==> src/rtl/uart_telemetry_tx_pkg.sv <==
// uart_telemetry_tx_pkg: UART constants shared with the RX side and the TX FSM state type
package uart_telemetry_tx_pkg;
  localparam int CLK_FREQ_HZ = 50_000_000;
  localparam int UART_BAUD = 115_200;
  typedef enum logic [1:0] {IDLE, START, DATA, STOP} tx_state_e;
endpackage

==> src/rtl/uart_telemetry_tx_fifo.sv <==
// uart_telemetry_tx_fifo: synchronous byte FIFO with occupancy level, ignores push when full and pop when empty
module uart_telemetry_tx_fifo
  import uart_telemetry_tx_pkg::*;
#(
  parameter int DEPTH = 16
) (
  input  logic                     clk,
  input  logic                     rst_n,
  input  logic                     push,
  input  logic [7:0]               wr_data,
  input  logic                     pop,
  output logic [7:0]               rd_data,
  output logic                     full,
  output logic                     empty,
  output logic [$clog2(DEPTH):0]   level
);
  localparam int AW = $clog2(DEPTH);
  logic [7:0] mem [DEPTH];
  logic [AW-1:0] wr_ptr, rd_ptr;
  logic wr_en, rd_en;
  assign full = level == (AW+1)'(DEPTH);
  assign empty = level == '0;
  assign wr_en = push && !full;
  assign rd_en = pop && !empty;
  assign rd_data = mem[rd_ptr];
  // storage array, no reset needed since level gates every read
  always_ff @(posedge clk) begin
    if (wr_en) mem[wr_ptr] <= wr_data;
  end
  // pointers wrap modulo depth; level tracks push/pop, unchanged when both fire
  always_ff @(posedge clk or negedge rst_n) begin
    if (!rst_n) begin
      wr_ptr <= '0;
      rd_ptr <= '0;
      level <= '0;
    end else begin
      if (wr_en) wr_ptr <= wr_ptr + 1'b1;
      if (rd_en) rd_ptr <= rd_ptr + 1'b1;
      level <= level + (AW+1)'(wr_en) - (AW+1)'(rd_en);
    end
  end
endmodule

==> src/rtl/uart_telemetry_tx.sv <==
// uart_telemetry_tx: FIFO-buffered 8N1 UART transmitter, LSB first, registered TxD
module uart_telemetry_tx
  import uart_telemetry_tx_pkg::*;
#(
  parameter int CLK_FREQ = CLK_FREQ_HZ,
  parameter int BAUD = UART_BAUD,
  parameter int FIFO_DEPTH = 16
) (
  input  logic                          clk,
  input  logic                          rst_n,
  input  logic [7:0]                    tx_data,
  input  logic                          tx_valid,
  output logic                          tx_ready,
  output logic                          TxD,
  output logic                          tx_busy,
  output logic [$clog2(FIFO_DEPTH):0]   fifo_level
);
  localparam int BAUD_DIV = (CLK_FREQ + BAUD / 2) / BAUD;
  localparam int CW = $clog2(BAUD_DIV);
  localparam logic [CW-1:0] LAST = CW'(BAUD_DIV - 1);
  tx_state_e state, state_n;
  logic [CW-1:0] baud_cnt, baud_cnt_n;
  logic [2:0] bit_idx, bit_idx_n;
  logic [7:0] shift_reg, shift_n, fifo_rd;
  logic pop, full, empty, bit_end, txd_n;
  uart_telemetry_tx_fifo #(.DEPTH(FIFO_DEPTH)) u_fifo (
    .clk     (clk),
    .rst_n   (rst_n),
    .push    (tx_valid),
    .wr_data (tx_data),
    .pop     (pop),
    .rd_data (fifo_rd),
    .full    (full),
    .empty   (empty),
    .level   (fifo_level)
  );
  assign tx_ready = !full;
  assign tx_busy = state != IDLE || fifo_level != '0;
  assign bit_end = baud_cnt == LAST;
  // TxD is registered from the current state, so the line lags the FSM by one clock uniformly
  assign txd_n = state == START ? 1'b0 : state == DATA ? shift_reg[0] : 1'b1;
  // next-state logic: pop on idle or on the last stop cycle so queued frames run gap-free
  always_comb begin
    state_n = state;
    baud_cnt_n = baud_cnt + 1'b1;
    bit_idx_n = bit_idx;
    shift_n = shift_reg;
    pop = 1'b0;
    case (state)
      IDLE: begin
        baud_cnt_n = '0;
        if (!empty) begin
          pop = 1'b1;
          shift_n = fifo_rd;
          state_n = START;
        end
      end
      START: if (bit_end) begin
        baud_cnt_n = '0;
        bit_idx_n = '0;
        state_n = DATA;
      end
      DATA: if (bit_end) begin
        baud_cnt_n = '0;
        shift_n = shift_reg >> 1;
        bit_idx_n = bit_idx + 3'd1;
        state_n = bit_idx == 3'd7 ? STOP : DATA;
      end
      STOP: if (bit_end) begin
        baud_cnt_n = '0;
        pop = !empty;
        shift_n = empty ? shift_reg : fifo_rd;
        state_n = empty ? IDLE : START;
      end
      default: state_n = IDLE;
    endcase
  end
  // state, counters, shifter and line flop; reset aborts any frame and drives the line high
  always_ff @(posedge clk or negedge rst_n) begin
    if (!rst_n) begin
      state <= IDLE;
      baud_cnt <= '0;
      bit_idx <= '0;
      shift_reg <= '0;
      TxD <= 1'b1;
    end else begin
      state <= state_n;
      baud_cnt <= baud_cnt_n;
      bit_idx <= bit_idx_n;
      shift_reg <= shift_n;
      TxD <= txd_n;
    end
  end
endmodule

==> config.mk <==
export PLATFORM = ihp-sg13g2
export DESIGN_NAME = uart_telemetry_tx
export DESIGN_NICKNAME = d
export VERILOG_FILES = /design/src/rtl/uart_telemetry_tx_pkg.sv /design/src/rtl/uart_telemetry_tx_fifo.sv /design/src/rtl/uart_telemetry_tx.sv
export SDC_FILE = /design/constraint.sdc
export NUM_CORES = 1
export LEC_CHECK = 0
export BUFFER_PORTS_ARGS = -buffer_cell sg13g2_buf_2
export CORE_AREA = 24 24 279 282
export DETAILED_ROUTE_END_ITERATION = 16
export DIE_AREA = 0 0 303 306
export SLEW_MARGIN = 20
export SYNTH_ARGS = -nofsm -noshare
export SYNTH_HDL_FRONTEND = slang
export SYNTH_SLANG_ARGS = --single-unit
==> constraint.sdc <==
create_clock -name clk -period 1.44 [get_ports clk]
set_clock_uncertainty 0.1 [all_clocks]
set_input_delay 0 -clock clk [delete_from_list [all_inputs] [get_ports clk]]
set_output_delay 0 -clock clk [all_outputs]
set_load 0.01 [all_outputs]
==> flow_metrics.tcl, run 1 <==
set metrics [dict create \
    min_period_ns 1.38 \
    grt_max_degree 17 \
    antenna_found_initial 0 \
    core-area_um2 64600 \
    synth_warnings 1 \
    die_area_um2 92700 \
    diodes 0 \
    die_w_um 303 \
    drive_above_1_share 0.157 \
    peakVddDrop_mv 15.5 \
    postRouteAntennaNets 0 \
    path_max_fanout 7 \
    maxCapViolations 0 \
    pwr-share-clk 0.264 \
    routed_wl_um 25100 \
    synth_cells 610 \
    path_clk_slew_ns 0.03 \
    max-slew-margin-rel 0.903 \
    setup_violations 0 \
    clock_path_buffers 3 \
    nFillCells 4198 \
    hold_viol_final 0 \
    grt_pass1_wl_um 38000 \
    seq_area_um2 8040 \
    ys_ff_latch 164 \
    p_sw_uw 3600 \
    cts.sinks 164 \
    p_int_uw 14500 \
    outcome "finished, violations left" \
    path_delay_family "simple AND/OR/NAND/NOR gates" \
    rsz0062_at_grt "false" \
    synthFlopType "dfrbpq_1" \
    final_nets 854 \
    tightest_slew_ns 0.244 \
    yosysSeqAreaShare 0.543 \
    n_tap_cell 0 \
    startpoint_type "flop" \
    pin_count 19 \
    cts_buffers 49 \
    max_freq_mhz 725 \
    synthToLayoutAreaGrowth_pct 20.3 \
    period_share 0.957 \
    syn-cell-area_um2 14800 \
    hpwl_um 17900 \
    htree_levels 5 \
    initial_utilization 0.229 \
    slew_violations 0 \
    p_per_area_nw_per_um2 1020 \
    synth_commonest_cells "dfrbpq_1, mux2_1, mux4_1, nor2_1, buf_1" \
    grt_overflow 0 \
    p_leak_uw 3.05 \
    die_y_um 306 \
    power_frac_comb 0.206 \
    critPathSlowestCell "nor4_2" \
    synth.area.top_cells "dfrbpq_1, mux2_1, mux4_1, buf_8, buf_4" \
    required_ns 1.57 \
    critPathMaxStageDelay_ns 0.21 \
    grt_pass1_vias 5382 \
    multi_input_area_um2 5810 \
    worstPathArrival_ns 1.51 \
    synth_top_area_share 0.543 \
    root_buffer "buf_8" \
    portBuffers 18 \
    synth_cell_types 37 \
    rows 67 \
    grt_usage 0.0357 \
    drv_fanout 1 \
    first_iter_violations 167 \
    final_cells 845 \
    cp-end-kind "flop" \
    clock_latency_ns 0.37 \
    wl_per_cell_um 29.7 \
    synth_most_common_cell "dfrbpq_1" \
    firstDrtPassIters 4 \
    holdCritPathClass "input port to flop" \
    largest_reg_flops 128 \
    dp.cells 765 \
    fin_setup_tns_ns 0 \
    synth_area_leader_cell "dfrbpq_1" \
    cts_tree "done" \
    drc 0 \
    via_per_inst 5.94 \
    route.vias.total 5016 \
    crit_type "flop to flop" \
    syn_area_per_cell_um2 24.2 \
    cp_cell_sequence "nand2_1, nor4_2, buf_1, buf_1, a21oi_2, nor2_2, xor2_1" \
    power_frac_seq 0.529 \
    gp_congestion 0.471 \
    crit_top_cell "buf_1" \
    critPathBufInv 2 \
    sw_frac_of_total 0.199 \
    violations "max-fanout violations" \
]
through the flow:
stage,util,area (µm²),hold WS (ns),total power [µW],setup slack [ns]
finish,0.276,17800,0.100,18100,0.0613
global route,0.276,17800,0.0894,18900,0.00348
CTS,0.270,17400,0.0851,18100,0.00194
global placement,0.243,15700,0.111,13200,0.0193
floorplan,-,15700,-0.00299,12600,0.118
detailed placement,0.243,15700,0.111,13300,0.0157
repair_timing:
action	4_1_cts	5_1_grt
hold buffers	10	0
pin swaps	0	3
gates cloned	0	0
setup buffers	3	14
endpoints found under the setup margin	3	105
gates resized for setup	0	20
hold endpoints to repair	119	0
cells in the final DEF (no fill, tap or decap), types with 7 or more instances in the layout:
master,netlist,routed
mux4_1,26,26
inv_1,16,20
o21ai_1,15,15
nand2_1,13,13
nor2b_1,10,10
buf_1,22,50
a21oi_1,12,11
dfrbpq_1,164,163
dlygate4sd3_1,0,10
buf_8,19,44
nand3_1,11,11
nand2_2,9,9
nor2_1,26,25
buf_16,0,20
a22oi_1,13,13
tiehi,1,128
buf_2,9,33
buf_4,13,10
mux2_1,163,163
xnor2_1,13,13
nor3_1,7,7
power by group through the flow:
stage	Combinational, µW	Sequential, µW	Clock [µW]
floorplan	3210	9360	0
detailed placement	3590	9670	0
global placement	3550	9640	0
global route	4090	9760	5040
finish	3750	9610	4790
CTS	3670	9620	4850
worst min-delay path: cells and delay by family:
family / cells / cell delay [ns]
buffers and inverters: 2 / 0.43
multiplexers: 1 / 0.09
cell families after synthesis:
| family | Yosys count | share of synthesized area |
|---|---|---|
| AO/OA/AOI/OAI | 51 | 0.0362 |
| XOR/XNOR | 18 | 0.0177 |
| buffers and inverters | 79 | 0.0653 |
| flip-flops | 164 | 0.543 |
| multiplexers | 189 | 0.267 |
| other | 1 | 0.000491 |
| AND/OR/NAND/NOR | 108 | 0.0703 |
layer usage:
metal	vias to the layer above	routed length, µm	track usage
Metal1	2670	-	-
Metal2	2299	13500	0.0877
Metal3	47	11200	0.0580
Metal4	0	375	0
Metal5	-	0	0
path summary, 6_finish.rpt:
kind	cells past startpoint	slack, ns	end	start
max in group asynchronous	3	0.77	bit_idx[2]$_DFFE_PN0P_	rst_n
max	7	0.06	u_fifo.rd_ptr[0]$_DFFE_PN0P_	baud_cnt[5]$_DFF_PN0_
min in group asynchronous	2	0.17	baud_cnt[2]$_DFF_PN0_	rst_n
max reg2reg	7	0.06	u_fifo.rd_ptr[0]$_DFFE_PN0P_	baud_cnt[5]$_DFF_PN0_
min reg2reg	1	0.19	TxD$_DFF_PN1_	shift_reg[0]$_DFFE_PN0P_
min	3	0.10	u_fifo.mem[0][2]$_DFFE_PP_	tx_data[2]
final cells by class:
| class | count | area share |
|---|---|---|
| multi-input cells | 366 | 0.326 |
| inverters | 16 | 0.00489 |
| tie cells | 128 | 0.0522 |
| clock buffers | 49 | 0.0845 |
| flip-flops and latches | 164 | 0.452 |
| clock inverters | 4 | 0.00122 |
| repair buffers | 118 | 0.0793 |
Note: power is estimated with default switching activity, not from simulation.
==> inputs of run 2 (changes only) <==
==> constraint.sdc (replaced) <==
create_clock -name clk -period 1.44 [get_ports clk]
set_clock_uncertainty 0.1 [all_clocks]
set_input_delay 0.144 -clock clk [delete_from_list [all_inputs] [get_ports clk]]
set_output_delay 0.144 -clock clk [all_outputs]
set_load 0.01 [all_outputs]
==> run 2 against run 1 <==
Against the previous run:
- power increased by 0.43%
- critical endpoint is now u_fifo.mem[0][0]$_DFFE_PP_
- worst setup slack worse by 0.0083 ns
- clock power up 1%
- cell area is 0.38% lower
- first-iteration DRC count is 9.0% higher
- count of clock-buffer cells in the layout unchanged
- largest power group unchanged
- utilization down 0.10 points
- worst hold slack lost 0.053 ns
- final cell count is 0.24% lower
- the flow still finishes with violations (max-fanout violations)
- largest cell class unchanged
==> flow_metrics.tcl, run 2 (synthesis gave the netlist of run 1 again) <==
set metrics [dict create \
    maxCapViolations 0 \
    tightest_slew_ns 0.259 \
    gr-usage-metal3 0.0575 \
    route.vias.total 5013 \
    grt_pass1_wl_um 38200 \
    cts_tree "done" \
    wl_per_cell_um 29.9 \
    drv_fanout 1 \
    routed_wl_um 25200 \
    antenna_found_initial 0 \
    largest_reg_flops 128 \
    utilization 0.275 \
    core-area_um2 64600 \
    slew_violations 0 \
    pin_count 19 \
    holdCritPathClass "input port to flop" \
    hpwl_um 17700 \
    die_y_um 306 \
    setup_violations 0 \
    rows 67 \
    power_uw 18200 \
    grt_pass1_vias 5362 \
    startpoint_type "flop" \
    period_share 0.963 \
    first_iter_violations 182 \
    drive_above_1_share 0.160 \
    hold_ws_ns 0.0474 \
    outcome "finished, violations left" \
    die_w_um 303 \
    critPathMaxStageDelay_ns 0.27 \
    finalWorstSetupSlack_ns 0.0530 \
    critPathSlowestCell "or4_2" \
    initial_utilization 0.229 \
    diodes 0 \
    synthToLayoutAreaGrowth_pct 19.9 \
    final_nets 852 \
    startpoint "u_fifo.level[3]$_DFF_PN0_" \
    p_per_area_nw_per_um2 1030 \
    crit_type "flop to flop" \
    grt_overflow 0 \
    gp_congestion 0.471 \
    drc 0 \
    min_period_ns 1.39 \
    crit-reg2reg-launch "u_fifo.level[3]$_DFF_PN0_" \
    grt_usage 0.0359 \
    cts_buffers 49 \
    dp.cells 765 \
    path_max_fanout 6 \
    firstDrtPassIters 4 \
    postRouteAntennaNets 0 \
    path_clk_slew_ns 0.03 \
    cp_cell_sequence "or4_2, o21ai_1, buf_2, nor3_2, nand2_2, buf_4, mux2_1" \
    grt_use_metal4 0.00110 \
    final_common_cell "mux2_1" \
    violations "max-fanout violations" \
    hp-start "tx_valid" \
    top_usage_layer "Metal2" \
    cts.sinks 164 \
    max-slew-margin-rel 0.897 \
    final_cells 843 \
    via_per_inst 5.95 \
    peakVddDrop_mv 10.5 \
    htree_levels 5 \
    worstPathArrival_ns 1.54 \
    portBuffers 18 \
    grt_max_degree 17 \
    pre_cts_ws_ns -0.00375 \
    use_metal2 0.0882 \
    hold_viol_final 0 \
    n_tap_cell 0 \
    rsz0062_at_grt "true" \
    clock_path_buffers 3 \
    die_area_um2 92700 \
    clock_latency_ns 0.37 \
    max_freq_mhz 721 \
    critPathBufInv 2 \
    required_ns 1.59 \
    nFillCells 4199 \
    path_delay_family "simple AND/OR/NAND/NOR gates" \
    root_buffer "buf_8" \
    cp-end-kind "flop" \
    layout_common_cells "mux2_1, dfrbpq_1, tiehi" \
    p_leak_uw 3.05 \
]
## run 2: layer usage
metal / part of all wire / routed length, µm
Metal5: 0 / 0
Metal4: 0.013 / 339
Metal2: 0.55 / 13900
Metal3: 0.44 / 11000
## run 2: area by class of cell
class	count	area (µm²)	area share
flip-flops and latches	164	8040	0.453
clock buffers	49	1500	0.0848
clock inverters	4	21.8	0.00123
inverters	16	87.1	0.00491
multi-input cells	366	5800	0.327
tie cells	128	929	0.0524
repair buffers	116	1350	0.0759
## run 2: per-stage QoR
step / area, µm² / TNS, ns
floorplan: 15700 / 0
global placement: 15700 / -0.0731
detailed placement: 15700 / -0.0101
CTS: 17500 / 0
global route: 17700 / -0.0624
finish: 17700 / 0
## run 2: path summary, 6_finish.rpt
path / slack (ns) / endpoint / cells after the start
min in group asynchronous: 0.25 / u_fifo.level[4]$_DFF_PN0_ / 2
worst max-delay path: 0.05 / u_fifo.mem[0][0]$_DFFE_PP_ / 7
worst min-delay path: 0.05 / u_fifo.level[2]$_DFF_PN0_ / 4
worst max register to register: 0.05 / u_fifo.mem[0][0]$_DFFE_PP_ / 7
max in group asynchronous: 0.57 / shift_reg[4]$_DFFE_PN0P_ / 4
worst min register to register: 0.21 / TxD$_DFF_PN1_ / 1
## run 2: tightest hold or removal path: stages
cell	delay [ns]
buf_2	0.08
nor3_1	0.05
nand3_1	0.04
and4_1	0.13
## run 2: repair_timing
item,4_1_cts,5_1_grt
hold buffers,9,0
endpoints found under the setup margin,18,102
setup buffers,4,13
endpoints found under the hold margin,26,0
pin swaps,2,7
resized for setup,6,13
## run 2: power by group
group	switching, µW	total (µW)	internal [µW]
clock	1540	4840	3300
combinational	1390	3780	2390
sequential	728	9600	8870
